`config.mk`:
```
export PLATFORM = asap7
export DESIGN_NAME = cpu_pc_unit
export DESIGN_NICKNAME = d
export VERILOG_FILES = /design/src/rtl/cpu_pc_unit.sv
export SDC_FILE = /design/constraint.sdc
export NUM_CORES = 1
export LEC_CHECK = 0
export ABC_CLOCK_PERIOD_IN_PS = 330
export BUFFER_PORTS_ARGS = -buffer_cell BUFx4_ASAP7_75t_R
export CAP_MARGIN = 20
export CORE_MARGIN = 1
export CORE_UTILIZATION = 40
export CORNER = BC
export CTS_CLUSTER_SIZE = 28
export DETAILED_ROUTE_END_ITERATION = 16
export PLACE_DENSITY = 0.67
export SYNTH_ARGS = -nofsm -noshare
export SYNTH_HDL_FRONTEND = slang
export SYNTH_SLANG_ARGS = --single-unit
```
`constraint.sdc`:
```
# times in ps, capacitances in fF
create_clock -name clk -period 330 [get_ports clk]
set_input_delay 49.5 -clock clk [delete_from_list [all_inputs] [get_ports clk]]
set_output_delay 49.5 -clock clk [all_outputs]
set_load 0.5 [all_outputs]
```
`src/rtl/cpu_pc_unit.sv`:
```
// ---------------------------------------------------------------------------
// cpu_pc_unit
//   16-bit program counter for the NES 6502 core. Supplies the fetch address
//   to the address/data register stage. It also accepts byte loads from the
//   internal data bus for JMP, vectors and RTS/RTI. It implements 6502
//   relative-branch timing: the offset is added to PCL first, and a second
//   (fix) cycle corrects PCH only when the branch crosses a page.
//
// Parameters
//   RESET_PC   : pc value after reset. The reset-vector fetch overwrites it
//                through load_lo/load_hi.
//
// Ports
//   clk        in   system clock
//   reset      in   synchronous, active-high reset; wins over enable
//   enable     in   CPU cycle enable; all state holds while low
//   inc        in   pc <= pc + 1 (16-bit wrap)
//   load_lo    in   pc[7:0]  <= data_in
//   load_hi    in   pc[15:8] <= data_in
//   data_in    in   [7:0] byte from the internal data bus
//   branch     in   start a taken relative branch
//   offset     in   [7:0] signed two's-complement branch offset
//   pc         out  [15:0] current program counter (direct register)
//   busy       out  fix cycle pending; commands are ignored
//   page_cross out  high for the one enabled cycle in which pc shows the
//                   intermediate (wrong-page) address
// ---------------------------------------------------------------------------
module cpu_pc_unit #(
  parameter logic [15:0] RESET_PC = 16'h0000
) (
  input  logic        clk,
  input  logic        reset,
  input  logic        enable,
  input  logic        inc,
  input  logic        load_lo,
  input  logic        load_hi,
  input  logic [7:0]  data_in,
  input  logic        branch,
  input  logic [7:0]  offset,
  output logic [15:0] pc,
  output logic        busy,
  output logic        page_cross
);

  typedef enum logic {
    IDLE = 1'b0,
    FIX  = 1'b1
  } state_e;

  state_e      state_q, state_d;
  logic [15:0] pc_q, pc_d;
  logic        dir_down_q, dir_down_d;   // 1: PCH decrements in FIX
  logic        cross_q, cross_d;
  logic [8:0]  lo_sum;

  // PCL plus the raw offset byte. Bit 8 is the carry out of PCL. Together
  // with the offset sign it tells whether PCH must move.
  assign lo_sum = {1'b0, pc_q[7:0]} + {1'b0, offset};

  always_comb begin
    state_d    = state_q;
    pc_d       = pc_q;
    dir_down_d = dir_down_q;
    cross_d    = cross_q;
    if (enable) begin
      unique case (state_q)
        IDLE: begin
          if (branch) begin
            pc_d[7:0] = lo_sum[7:0];
            if (!offset[7] && lo_sum[8]) begin
              dir_down_d = 1'b0;
              cross_d    = 1'b1;
              state_d    = FIX;
            end else if (offset[7] && !lo_sum[8]) begin
              dir_down_d = 1'b1;
              cross_d    = 1'b1;
              state_d    = FIX;
            end
          end else if (load_lo || load_hi) begin
            if (load_lo) pc_d[7:0]  = data_in;
            if (load_hi) pc_d[15:8] = data_in;
          end else if (inc) begin
            pc_d = pc_q + 16'd1;
          end
        end
        FIX: begin
          // Commands presented here are dropped, not queued.
          pc_d[15:8] = pc_q[15:8] + (dir_down_q ? 8'hFF : 8'h01);
          cross_d    = 1'b0;
          state_d    = IDLE;
        end
        default: state_d = IDLE;
      endcase
    end
  end

  always_ff @(posedge clk) begin
    if (reset) begin
      state_q    <= IDLE;
      pc_q       <= RESET_PC;
      dir_down_q <= 1'b0;
      cross_q    <= 1'b0;
    end else begin
      state_q    <= state_d;
      pc_q       <= pc_d;
      dir_down_q <= dir_down_d;
      cross_q    <= cross_d;
    end
  end

  assign pc         = pc_q;
  assign page_cross = cross_q;
  // busy has the same timing as page_cross. It is high exactly while the
  // fix cycle is pending.
  assign busy       = (state_q == FIX);

endmodule

```
# Yosys cells after proc, flatten, opt, wreduce, memory -nomap -nowiden
# Index checks and enable logic that the tools add are counted.
totals:
  regBits: 19
  inputBits: 23
  elab_cells: 43
classes:
  addsub: 3
  eq_ne: 6
  mux: 17
  bitwise_logic: 1
  reduce_logical: 11
op_table:
  columns: ["operator", "count"]
  rows:
  - ["8-bit 2-to-1 mux", 5]
  - ["16-bit 2-to-1 mux", 2]
  - ["16-bit by 1-bit adder with 16-bit output, second input constant", 1]
  - ["8-bit one-hot mux with 2 select lines", 1]
  - ["3-bit != test, second input constant", 4]
  - ["4-bit AND reduction", 3]
  - ["8-bit by 8-bit adder with 9-bit output", 1]
  - ["8-bit adder", 1]
  - ["1-bit 2-to-1 mux", 7]
  - ["2-bit != test, second input constant", 2]
  - ["1-bit one-hot mux with 2 select lines", 2]
  - ["3-bit AND reduction", 1]
  - ["3-bit nonzero test", 1]
  - ["1-bit logical AND", 2]
  - ["1-bit logical NOT", 2]
  - ["2-bit nonzero test", 1]
  - ["1-bit logical OR", 1]
  - ["1-bit NOT", 1]

# Logic depth before layout (Yosys ltp)
# Gate-level depths: netlist of the first run.
depth:
  ltp_word: 7
  depth_mapped: 11
  mapped_depth_nobuf: 11

# Worst setup path after synthesis of the first run
# No wires, ideal clock.
synth_timing:
  kind: "in2reg"
  startpoint: "input branch"
  endpoint: "register pc_q[7], in the netlist pc[7]"
  arrival_time_ps: 252.2
  setup_slack_ps: 62.8
  path_stages: 8
  path_cell_list: "BUFx2 > INVx1 > OA211x2 > OR3x1 > INVx1 > OA21x2 > AND5x1 > OR3x1"
synth_via:
  elab_chain_cells: 2
  elab_cells_between_ends: 4
synth_rtl:
  columns: ["element", "line", "text"]
  rows:
  - ["start, declared", "38", "input logic branch,"]
  - ["3-bit != test (no line) / 3-bit nonzero test (equally long branches)", null, null]
  - ["4-bit AND reduction (no line)", null, null]
  - ["end signal, assigned", "105", "pc_q <= pc_d;"]
  - ["end, declared", "51", "logic [15:0] pc_q, pc_d;"]
# Several ways; a longest one is shown, not always the timed one.
# A chain may end at the register's enable or synchronous reset.

# Worst setup path in the final report of the first run
layout_timing:
  startpoint: "register pc_q[0], in the netlist pc[0]"
  endpoint: "register pc_q[7], in the netlist pc[7]"
layout_via:
  elab_chain_cells: 4
  elab_cells_between_ends: 5
layout_rtl:
  columns: ["element", "line", "text"]
  rows:
  - ["16-bit by 1-bit adder with 16-bit output", "83", "pc_d = pc_q + 16'd1;"]
  - ["16-bit 2-to-1 mux", "82", "end else if (inc) begin"]
  - ["16-bit 2-to-1 mux", "79", "end else if (load_lo || load_hi) begin"]
  - ["8-bit 2-to-1 mux *", "68", "if (branch) begin"]
# Every way passes the cells marked *; elsewhere a longest branch is shown, timed or not. The select of a mux whose other input is x is not followed.

==> run_results.csv, run 1 <==
group,metric,value,unit
outcome,status,"completed",
detailed_routing,wl_per_cell,1.831,um
global_route,gr-total-overflow,0,
clocking,clock_path_buffers,2,
global_route,grt_max_degree,19,
min_path,hold_class,"primary input to register",
clocking,numCtsBuffers,3,
timing,rsz0062_at_grt,"no",
power_and_ir_drop,p_leak,0.02309,uW
global_route,grt_pass1_vias,2310,
detailed_routing,drt_wl_total,659,um
worst_setup_path,required,358,ps
floorplanning,die_h,10.67,um
synthesis,synth_area,30.04,sq um
synthesis,ys_types,29,
worst_setup_path,start_kind,"register",
worst_setup_path,worst_ep_arrival_time,303,ps
power_and_ir_drop,vdd_drop_max,2.171,mV
timing,hold_violations,0,
synthesis,synth_area_per_cell,0.1117,sq um
power_and_ir_drop,comb_power_share,46.9,%
job,maxCapViolCount,0,
floorplanning,coreArea,71.86,sq um
synthesis,syn_inst,269,
worst_setup_path,worstSetupPathType,"register to register",
final_layout,final_common_cell,"BUFx4",
detailed_routing,vias,2490,
global_route,grt_pass1_wl,1059,um
clocking,clkSinkCount,19,
power_and_ir_drop,power_density,8314,nW/um^2
final_layout,drive_above_1_share,40.60,%
synthesis,syn_nets,295,
synthesis,ys_seq_area_share,18.45,%
final_layout,antennaDiodeCount,0,
timing,period_share,83.25,%
power_and_ir_drop,clockPowerShare,15.8,%
timing,finClkSkew,2.700,ps
detailed_routing,drt-initial-drc-count,80,
place,portBuffers,40,
floorplanning,io-pin-count,41,
synthesis,ys_ff_latch,19,
detailed_routing,ant_nets,0,
timing,slew_headroom,75.80,%
detailed_routing,first_pass_iters,4,
floorplanning,die_area,113.7,sq um
place,dp_hpwl,513.2,um
clocking,cts_hold_buf,0,
clocking,postCtsSetupBuffers,0,
clocking,htree_levels,1,
clocking,cts_resized,0,
timing,layout_setup_ws,55.29,ps
timing,slew_viol_final,0,
place,pre_cts_ws,54.46,ps
detailed_routing,drc,0,
clocking,clock_latency,35,ps
final_layout,nets,325,
timing,period_minus_slack,274.7,ps
global_route,track_usage,7.167,%
clocking,clkSlewWorstSetupHoldPaths,27,ps
clocking,cts_tree,"built",
worst_setup_path,cp_max_fo,5,
timing,fin_hold_ws,27.61,ps
power_and_ir_drop,p_sw,101.1,uW
worst_setup_path,cp-end-kind,"register",
synthesis,ys_warn_count,1,
detailed_routing,via_per_inst,6.917,
timing,worst_slew_pin_slew,77.43,ps
floorplanning,dieWidth,10.67,um
floorplanning,initial_utilization,41.79,%
place,globalplace.congestion,0.5459,
timing,fmax,3640,MHz
power_and_ir_drop,power.share.sequential,37.3,%
timing,tns,0,ps
power_and_ir_drop,p_int,190.9,uW
synthesis,ys_async_sr_fraction,0,%
final_layout,area_growth,16.94,%
synthesis,ys.flop_type,"DFFHQNx1",
clocking,cts_root_buf,"BUFx2",
floorplanning,core.rowCount,31,
final_layout,final_cell_mix,"BUFx4, INVx1, NAND2x1, OR3x1, DFFHQNx1",
timing,setup_viol_count_final,0,
power_and_ir_drop,switching_share,34.61,%
## cell usage after synthesis (4+ instances only)
cell / n / area, sq um
OR4x1: 9 / 0.9185
OR3x1: 19 / 1.662
OA211x2: 15 / 1.750
OA21x2: 13 / 1.327
OAI21x1: 11 / 1.283
AO21x1: 18 / 1.575
BUFx2: 17 / 1.239
AND4x1: 6 / 0.6124
XNOR2x2: 17 / 2.726
NOR2x1: 5 / 0.4374
AO221x1: 4 / 0.5832
AOI21x1: 4 / 0.4666
NAND2x1: 20 / 1.750
DFFHQNx1: 19 / 5.540
MAJx2: 6 / 0.7873
AND3x1: 11 / 0.9623
OR2x2: 7 / 0.6124
AND2x2: 10 / 0.8748
AO32x1: 4 / 0.4666
INVx1: 36 / 1.575
## sequential cells by signal, summed over array words and instances (netlist names)
| signal | cells |
|---|---|
| busy | 1 |
| dir_down_q | 1 |
| page_cross | 1 |
| pc | 16 |
## area by class of cell
class                      instances  area, sq um
multi-input combinational        195        21.48
inverter                          36        1.575
tap                               62        1.808
sequential                        19        5.540
clock buffer                       4       0.2916
timing repair buffer              44        4.432
fill                             409        36.74
## critical path, stage by stage, from the launching register on
cell and delay, ps:
DFFHQNx1 51, INVx1 18, AND2x2 21, FAx1 15, INVx1 16, FAx1 27
MAJx2 23, MAJx2 19, MAJx2 20, OA21x2 16, AND5x1 27, OR3x1 13
## worst paths after layout
check	startpoint	endpoint	slack, ps	depth (start not counted)
max	pc[0]$_SDFFE_PP0P_	pc[7]$_SDFFE_PP0P_	55	11
min	reset	busy$_SDFFE_PP0P_	28	2
max reg2reg	pc[0]$_SDFFE_PP0P_	pc[7]$_SDFFE_PP0P_	55	11
min reg2reg	page_cross$_SDFFE_PP0P_	page_cross$_SDFFE_PP0P_	47	2
## per-stage QoR
| stage | utilization [%] | area [sq um] | total power [uW] | cells |
|---|---|---|---|---|
| after floorplan | - | 30.03 | 220.4 | 269 |
| after global placement | 48.47 | 34.83 | 249.2 | 356 |
| after detailed placement | 48.47 | 34.83 | 249.5 | 356 |
| after CTS | 48.87 | 35.12 | 292.6 | 360 |
| after global routing | 48.87 | 35.12 | 301.1 | 360 |
| final | 48.87 | 35.12 | 292.0 | 360 |
## routing by layer
layer / up-vias / routed length, um / GRT usage [%]
M7: - / 0 / 0
M6: 0 / 0 / 0
M5: 0 / 14 / 1.200
M4: 20 / 57 / 2.488
M3: 128 / 313 / 14.05
M2: 1348 / 273 / 17.02
M1: 994 / - / -
## logic make-up (layout without fill, tap and decap cells)
| group | Yosys count | in the layout | synth area share [%] |
|---|---|---|---|
| AOI/OAI and AO/OA | 75 | 75 | 28.54 |
| and+or+nand+nor | 91 | 91 | 27.62 |
| adders and majority gates | 9 | 9 | 4.660 |
| xor gates and xnor gates | 20 | 20 | 10.68 |
| buffers and inverters | 55 | 84 | 10.05 |
| DFF | 19 | 19 | 18.45 |
## power groups by stage
| stage | Sequential [uW] | Clock [uW] | Combinational, uW |
|---|---|---|---|
| 6_report | 109 | 46.1 | 137 |
| 5_1_grt | 110 | 48.3 | 143 |
| 4_1_cts | 109 | 46.2 | 138 |
| 3_5_place_dp | 112 | 0 | 137 |
| 3_3_place_gp | 112 | 0 | 137 |
| 2_1_floorplan | 104 | 0 | 116 |
Power figures use the tool's default switching activity.
==> run 2: changes to the inputs <==
Settings changed: ABC_CLOCK_PERIOD_IN_PS 330 to 240, PLACE_DENSITY 0.67 to 0.69.
Clock period 330 ps to 240 ps, I/O delays scaled along.
==> run 2 against run 1 <==
Effect of this change:
- the flow now finishes with violations (negative setup slack)
- clock power up 90%
- register-to-register slack got worse by 61 ps
- maximum frequency rose by 12%
- first-iteration DRC count up 36%
- largest cell class unchanged
==> run_results.csv, run 2 (synthesized netlist as in run 1, its figures left out) <==
group,metric,value,unit
final_layout,final_cell_mix,"BUFx4, INVx1, BUFx3, NAND2x1",
worst_setup_path,rr_worst_depth,11,
timing,layout_setup_ws,-5.468,ps
final_layout,drive_above_1_share,45.85,%
detailed_routing,drc,0,
worst_setup_path,worst_ep_arrival_time,273,ps
outcome,violations,"negative setup slack",
clocking,clkSlewWorstSetupHoldPaths,27,ps
detailed_routing,drt_wl_total,706,um
power_and_ir_drop,comb_power_share,48.6,%
power_and_ir_drop,vdd_drop_max,2.749,mV
global_route,grt_pass1_vias,2478,
power_and_ir_drop,p_sw,145.1,uW
worst_setup_path,cp_max_fo,3,
clocking,clock_latency,35,ps
timing,period_minus_slack,245.5,ps
place,globalplace.congestion,0.5747,
floorplanning,die_area,113.7,sq um
clocking,cts_tree,"built",
floorplanning,core.rowCount,31,
final_layout,fin_util,52.49,%
global_route,grt_max_degree,19,
place,dp_hpwl,574.1,um
detailed_routing,ant_nets,0,
power_and_ir_drop,clockPowerShare,19.6,%
final_layout,n_fill_cell,418,
clocking,clock_path_buffers,2,
final_layout,final_common_cell,"BUFx4",
global_route,grt_pass1_wl,1137,um
job,maxCapViolCount,0,
detailed_routing,wl_per_cell,1.824,um
clocking,cts_hold_buf,0,
floorplanning,die_h,10.67,um
detailed_routing,vias,2637,
outcome,status,"finished, violations left",
timing,setup_viol_count_final,5,
timing,hold_violations,0,
final_layout,regMostFlops,"pc",
worst_setup_path,worstSetupPathType,"register to register",
timing,period_share,102.3,%
final_layout,nets,352,
timing,worst_slew_pin_slew,68.60,ps
timing,slew_viol_final,0,
place,portBuffers,40,
min_path,hold_class,"primary input to register",
clocking,numCtsBuffers,3,
floorplanning,coreArea,71.86,sq um
power_and_ir_drop,p_int,300.4,uW
power_and_ir_drop,power_density,11810,nW/um^2
final_layout,largest_reg_flops,16,
final_layout,antennaDiodeCount,0,
timing,fmax,4074,MHz
clocking,htree_levels,1,
clocking,clkSinkCount,19,
place,pre_cts_ws,-15.43,ps
timing,slew_headroom,78.56,%
detailed_routing,first_pass_iters,3,
worst_setup_path,start_kind,"register",
floorplanning,dieWidth,10.67,um
power_and_ir_drop,p_leak,0.02623,uW
clocking,cts_root_buf,"BUFx2",
timing,finClkSkew,2.720,ps
global_route,gr-total-overflow,0,
global_route,track_usage,7.734,%
floorplanning,io-pin-count,41,
detailed_routing,drt-initial-drc-count,109,
timing,rsz0062_at_grt,"yes",
clocking,cts_resized,0,
power_and_ir_drop,power.share.sequential,31.8,%
floorplanning,initial_utilization,41.79,%
final_layout,area_growth,25.58,%
power_and_ir_drop,switching_share,32.57,%
detailed_routing,via_per_inst,6.814,
min_path,hold_path_depth,2,
worst_setup_path,required,268,ps
worst_setup_path,cp-end-kind,"register",
-- run 2: cell types whose count changed in the layout (fill, tap and decap cells not counted) --
cell	previous run	this run
BUFx12	0	1
INVx1	36	35
INVx2	0	1
BUFx3	4	31
AND2x4	0	1
AND2x2	10	9
BUFx2	4	3
-- run 2: timing repair --
| item | 4_1_cts | 5_1_grt |
|---|---|---|
| hold endpoints to repair | 0 | 0 |
| pin swaps | 9 | 6 |
| setup buffers | 1 | 0 |
| setup endpoints to repair | 4 | 9 |
-- run 2: layout make-up --
| class | instances | area [sq um] | share of cell area, % |
|---|---|---|---|
| inverter | 36 | 1.589 | 4.213 |
| tap | 62 | 1.808 | 4.793 |
| multi-input combinational | 195 | 21.53 | 57.09 |
| sequential | 19 | 5.540 | 14.69 |
| timing repair buffer | 71 | 6.794 | 18.01 |
| clock buffer | 4 | 0.4520 | 1.198 |
-- run 2: worst max-delay path: stages, from the launching register on --
cell and delay (ps):
DFFHQNx1 47, INVx2 9, AND2x4 15, FAx1 15, INVx1 15, FAx1 25, MAJx2 22, MAJx2 18
MAJx2 19, OA21x2 15, AND5x1 27, OR3x1 12
-- run 2: stage by stage --
stage / hold slack [ps] / instance area (sq um) / power [uW] / cells / TNS (ps)
3_3_place_gp: 45.07 / 37.18 / 360.6 / 382 / -52.27
6_report: 12.86 / 37.72 / 445.6 / 387 / -19.16
3_5_place_dp: 45.70 / 37.18 / 361.6 / 382 / -59.45
2_1_floorplan: 44.14 / 30.14 / 304.2 / 269 / -76.31
5_1_grt: 12.91 / 37.72 / 457.9 / 387 / -82.63
4_1_cts: 13.08 / 37.72 / 446.2 / 387 / -14.13
-- run 2: worst paths after layout --
kind	startpoint	endpoint	slack, ps
worst max-delay path	pc[0]$_SDFFE_PP0P_	pc[7]$_SDFFE_PP0P_	-5
worst min-delay path	reset	busy$_SDFFE_PP0P_	13
worst max register to register	pc[0]$_SDFFE_PP0P_	pc[7]$_SDFFE_PP0P_	-5
worst min register to register	page_cross$_SDFFE_PP0P_	page_cross$_SDFFE_PP0P_	47
-- run 2: power groups by stage --
| stage | clock (uW) | sequential, uW | combinational [uW] |
|---|---|---|---|
| final | 87.5 | 142 | 216 |
| after global routing | 90.5 | 143 | 225 |
| after global placement | 0 | 146 | 214 |
| after CTS | 87.6 | 142 | 217 |
| after floorplan | 0 | 144 | 161 |
| after detailed placement | 0 | 146 | 215 |
-- run 2: per-layer routing --
| layer | vias up | wire length, um | GRT usage (%) |
|---|---|---|---|
| M7 | - | 0 | 0 |
| M6 | 0 | 0 | 0 |
| M5 | 0 | 14 | 1.313 |
| M4 | 17 | 70 | 2.344 |
| M3 | 142 | 349 | 16.13 |
| M2 | 1431 | 272 | 17.50 |
| M1 | 1047 | - | - |
==> run 3: changes to the inputs <==
Settings changed: CTS_BUF_LIST set to BUFx8_ASAP7_75t_R BUFx16f_ASAP7_75t_R.
==> run 3 against run 2 <==
Effect of this change:
- the run still ends with negative setup slack unresolved
- utilization is 0.30 points higher
- cell count up 0.26%
- power rose by 3.8%
- non-clock buffer count rose by 1
- wire length up 0.42%
- combinational power about the same
- die area did not move
- sequential share of layout area decreased by 0.085 points
- count of clock-buffer cells in the layout decreased by 1
- hold slack better by 3.4 ps
- critical path depth unchanged
- largest cell class unchanged
- largest power group unchanged
==> run_results.csv, run 3 (synthesized netlist as in run 1, its figures left out) <==
group,metric,value,unit
power_and_ir_drop,switching_share,31.89,%
worst_setup_path,rr_worst_depth,11,
global_route,grt_max_degree,19,
floorplanning,die_h,10.67,um
power_and_ir_drop,clockPowerShare,22.1,%
timing,slew_viol_final,0,
clocking,clkSinkCount,19,
worst_setup_path,worstReg2RegStart,"pc[0]$_SDFFE_PP0P_",
worst_setup_path,cp-end-kind,"register",
place,dp_hpwl,574.1,um
clocking,clkSlewWorstSetupHoldPaths,12,ps
min_path,hold_path_depth,2,
final_layout,nets,353,
detailed_routing,via_per_inst,6.820,
detailed_routing,wl_per_cell,1.827,um
final_layout,drive_above_1_share,46.01,%
worst_setup_path,critPathLaunch,"pc[0]$_SDFFE_PP0P_",
detailed_routing,ant_nets,0,
power_and_ir_drop,total_power,462.7,uW
detailed_routing,drt-initial-drc-count,108,
detailed_routing,drt_wl_total,709,um
final_layout,final_cell_mix,"BUFx4, INVx1, BUFx3, NAND2x1",
timing,slew_headroom,77.64,%
worst_setup_path,required,271,ps
worst_setup_path,r2r_slack,-3,ps
power_and_ir_drop,power.share.sequential,30.9,%
final_layout,largest_reg_flops,16,
floorplanning,coreArea,71.86,sq um
timing,fmax,4121,MHz
worst_setup_path,worst_ep_arrival_time,274,ps
place,pre_cts_ws,-15.43,ps
clocking,numCtsBuffers,3,
timing,worst_slew_pin_slew,71.56,ps
worst_setup_path,slowest_stage,"DFFHQNx1",
worst_setup_path,crit_family,"compound AO/OA/AOI/OAI gates",
floorplanning,die_area,113.7,sq um
power_and_ir_drop,p_sw,147.5,uW
worst_setup_path,path_buf_inv,3,
timing,period_share,101.1,%
global_route,gr-total-overflow,0,
power_and_ir_drop,power_density,12200,nW/um^2
power_and_ir_drop,comb_power_share,47.0,%
detailed_routing,vias,2646,
clocking,clock_latency,34,ps
worst_setup_path,max_stage_delay,44,ps
timing,tns,-7.814,ps
floorplanning,initial_utilization,41.79,%
timing,rsz0062_at_grt,"yes",
job,maxCapViolCount,0,
outcome,status,"finished, violations left",
detailed_routing,wl_m2,268,um
final_layout,regMostFlops,"pc",
clocking,htree_levels,1,
clocking,cts_tree,"built",
worst_setup_path,worstSetupPathType,"register to register",
floorplanning,io-pin-count,41,
timing,layout_setup_ws,-2.663,ps
worst_setup_path,crit_chain,"INVx2 -> AND2x4 -> FAx1 -> INVx1 -> BUFx3 -> MAJx2 -> AO221x1 -> NAND2x1 -> XNOR2x2 -> AO221x1 -> OA21x2",
detailed_routing,dr_wl_m3,350,um
clocking,clock_path_buffers,2,
detailed_routing,wl_m4,75,um
timing,period_minus_slack,242.7,ps
worst_setup_path,cp_max_fo,3,
worst_setup_path,crit_top_cell,"AO221x1",
power_and_ir_drop,p_leak,0.02648,uW
min_path,min_to,"busy$_SDFFE_PP0P_",
outcome,violations,"negative setup slack",
floorplanning,core.rowCount,31,
worst_setup_path,rr_endpoint,"pc[6]$_SDFFE_PP0P_",
global_route,track_usage,7.741,%
final_layout,area_growth,26.31,%
worst_setup_path,start_kind,"register",
power_and_ir_drop,p_int,315.1,uW
timing,finClkSkew,1.230,ps
global_route,grt_pass1_wl,1139,um
detailed_routing,drc,0,
final_layout,final_common_cell,"BUFx4",
place,portBuffers,40,
place,globalplace.congestion,0.5747,
final_layout,fin_util,52.79,%
detailed_routing,first_pass_iters,3,
power_and_ir_drop,vdd_drop_max,3.358,mV
timing,setup_viol_count_final,4,
floorplanning,dieWidth,10.67,um
min_path,hold_class,"primary input to register",
timing,hold_violations,0,
clocking,cts_root_buf,"BUFx8",
clocking,cts_resized,0,
final_layout,antennaDiodeCount,0,
global_route,grt_pass1_vias,2481,
min_path,hp-start,"reset",
-- run 3: changes by cell type in the layout (fill, tap and decap cells not counted), sizes merged --
cell,change
INV,+1
-- run 3: worst max path at each step --
stage	endpoint	slack (ps)	cells after the start
2_1_floorplan	pc[5]$_SDFFE_PP0P_	-18	11
3_3_place_gp	pc[5]$_SDFFE_PP0P_	-13	11
3_5_place_dp	pc[5]$_SDFFE_PP0P_	-15	11
4_1_cts	pc[6]$_SDFFE_PP0P_	-2	11
5_1_grt	pc[6]$_SDFFE_PP0P_	-11	11
6_report	pc[6]$_SDFFE_PP0P_	-3	11
-- run 3: metal layers --
metal  vias to the layer above  global-route usage (%)  part of all wire [%]
M1                        1049                       -                     -
M2                        1431                   17.47                    38
M3                         149                   16.19                    49
M4                          17                   2.236                    11
M5                           0                   1.425                   2.1
M6                           0                       0                     0
M7                           -                       0                     0
-- run 3: layout make-up --
cell class	instances	area (sq um)
tap	62	1.808
clock inverter	1	0.05832
clock buffer	3	0.5249
sequential	19	5.540
inverter	36	1.589
multi-input combinational	195	21.53
fill	417	33.93
timing repair buffer	72	6.882
-- run 3: power groups by stage --
stage	clock network (uW)	registers [uW]	logic (uW)
2_1_floorplan	0	144	161
3_3_place_gp	0	146	214
3_5_place_dp	0	146	215
4_1_cts	102	143	218
5_1_grt	105	144	226
6_report	102	143	218
-- run 3: timing repair --
action                                  4_1_cts  5_1_grt
pin swaps                                     3        4
endpoints found under the setup margin        3        8
setup buffers                                 2        0
hold buffers                                  0        0
-- run 3: per-stage QoR --
step	hold slack [ps]	cells	area, sq um
floorplan	44.14	269	30.14
global placement	45.07	382	37.18
detailed placement	45.70	382	37.18
CTS	16.22	388	37.94
global route	16.64	388	37.94
finish	16.26	388	37.94
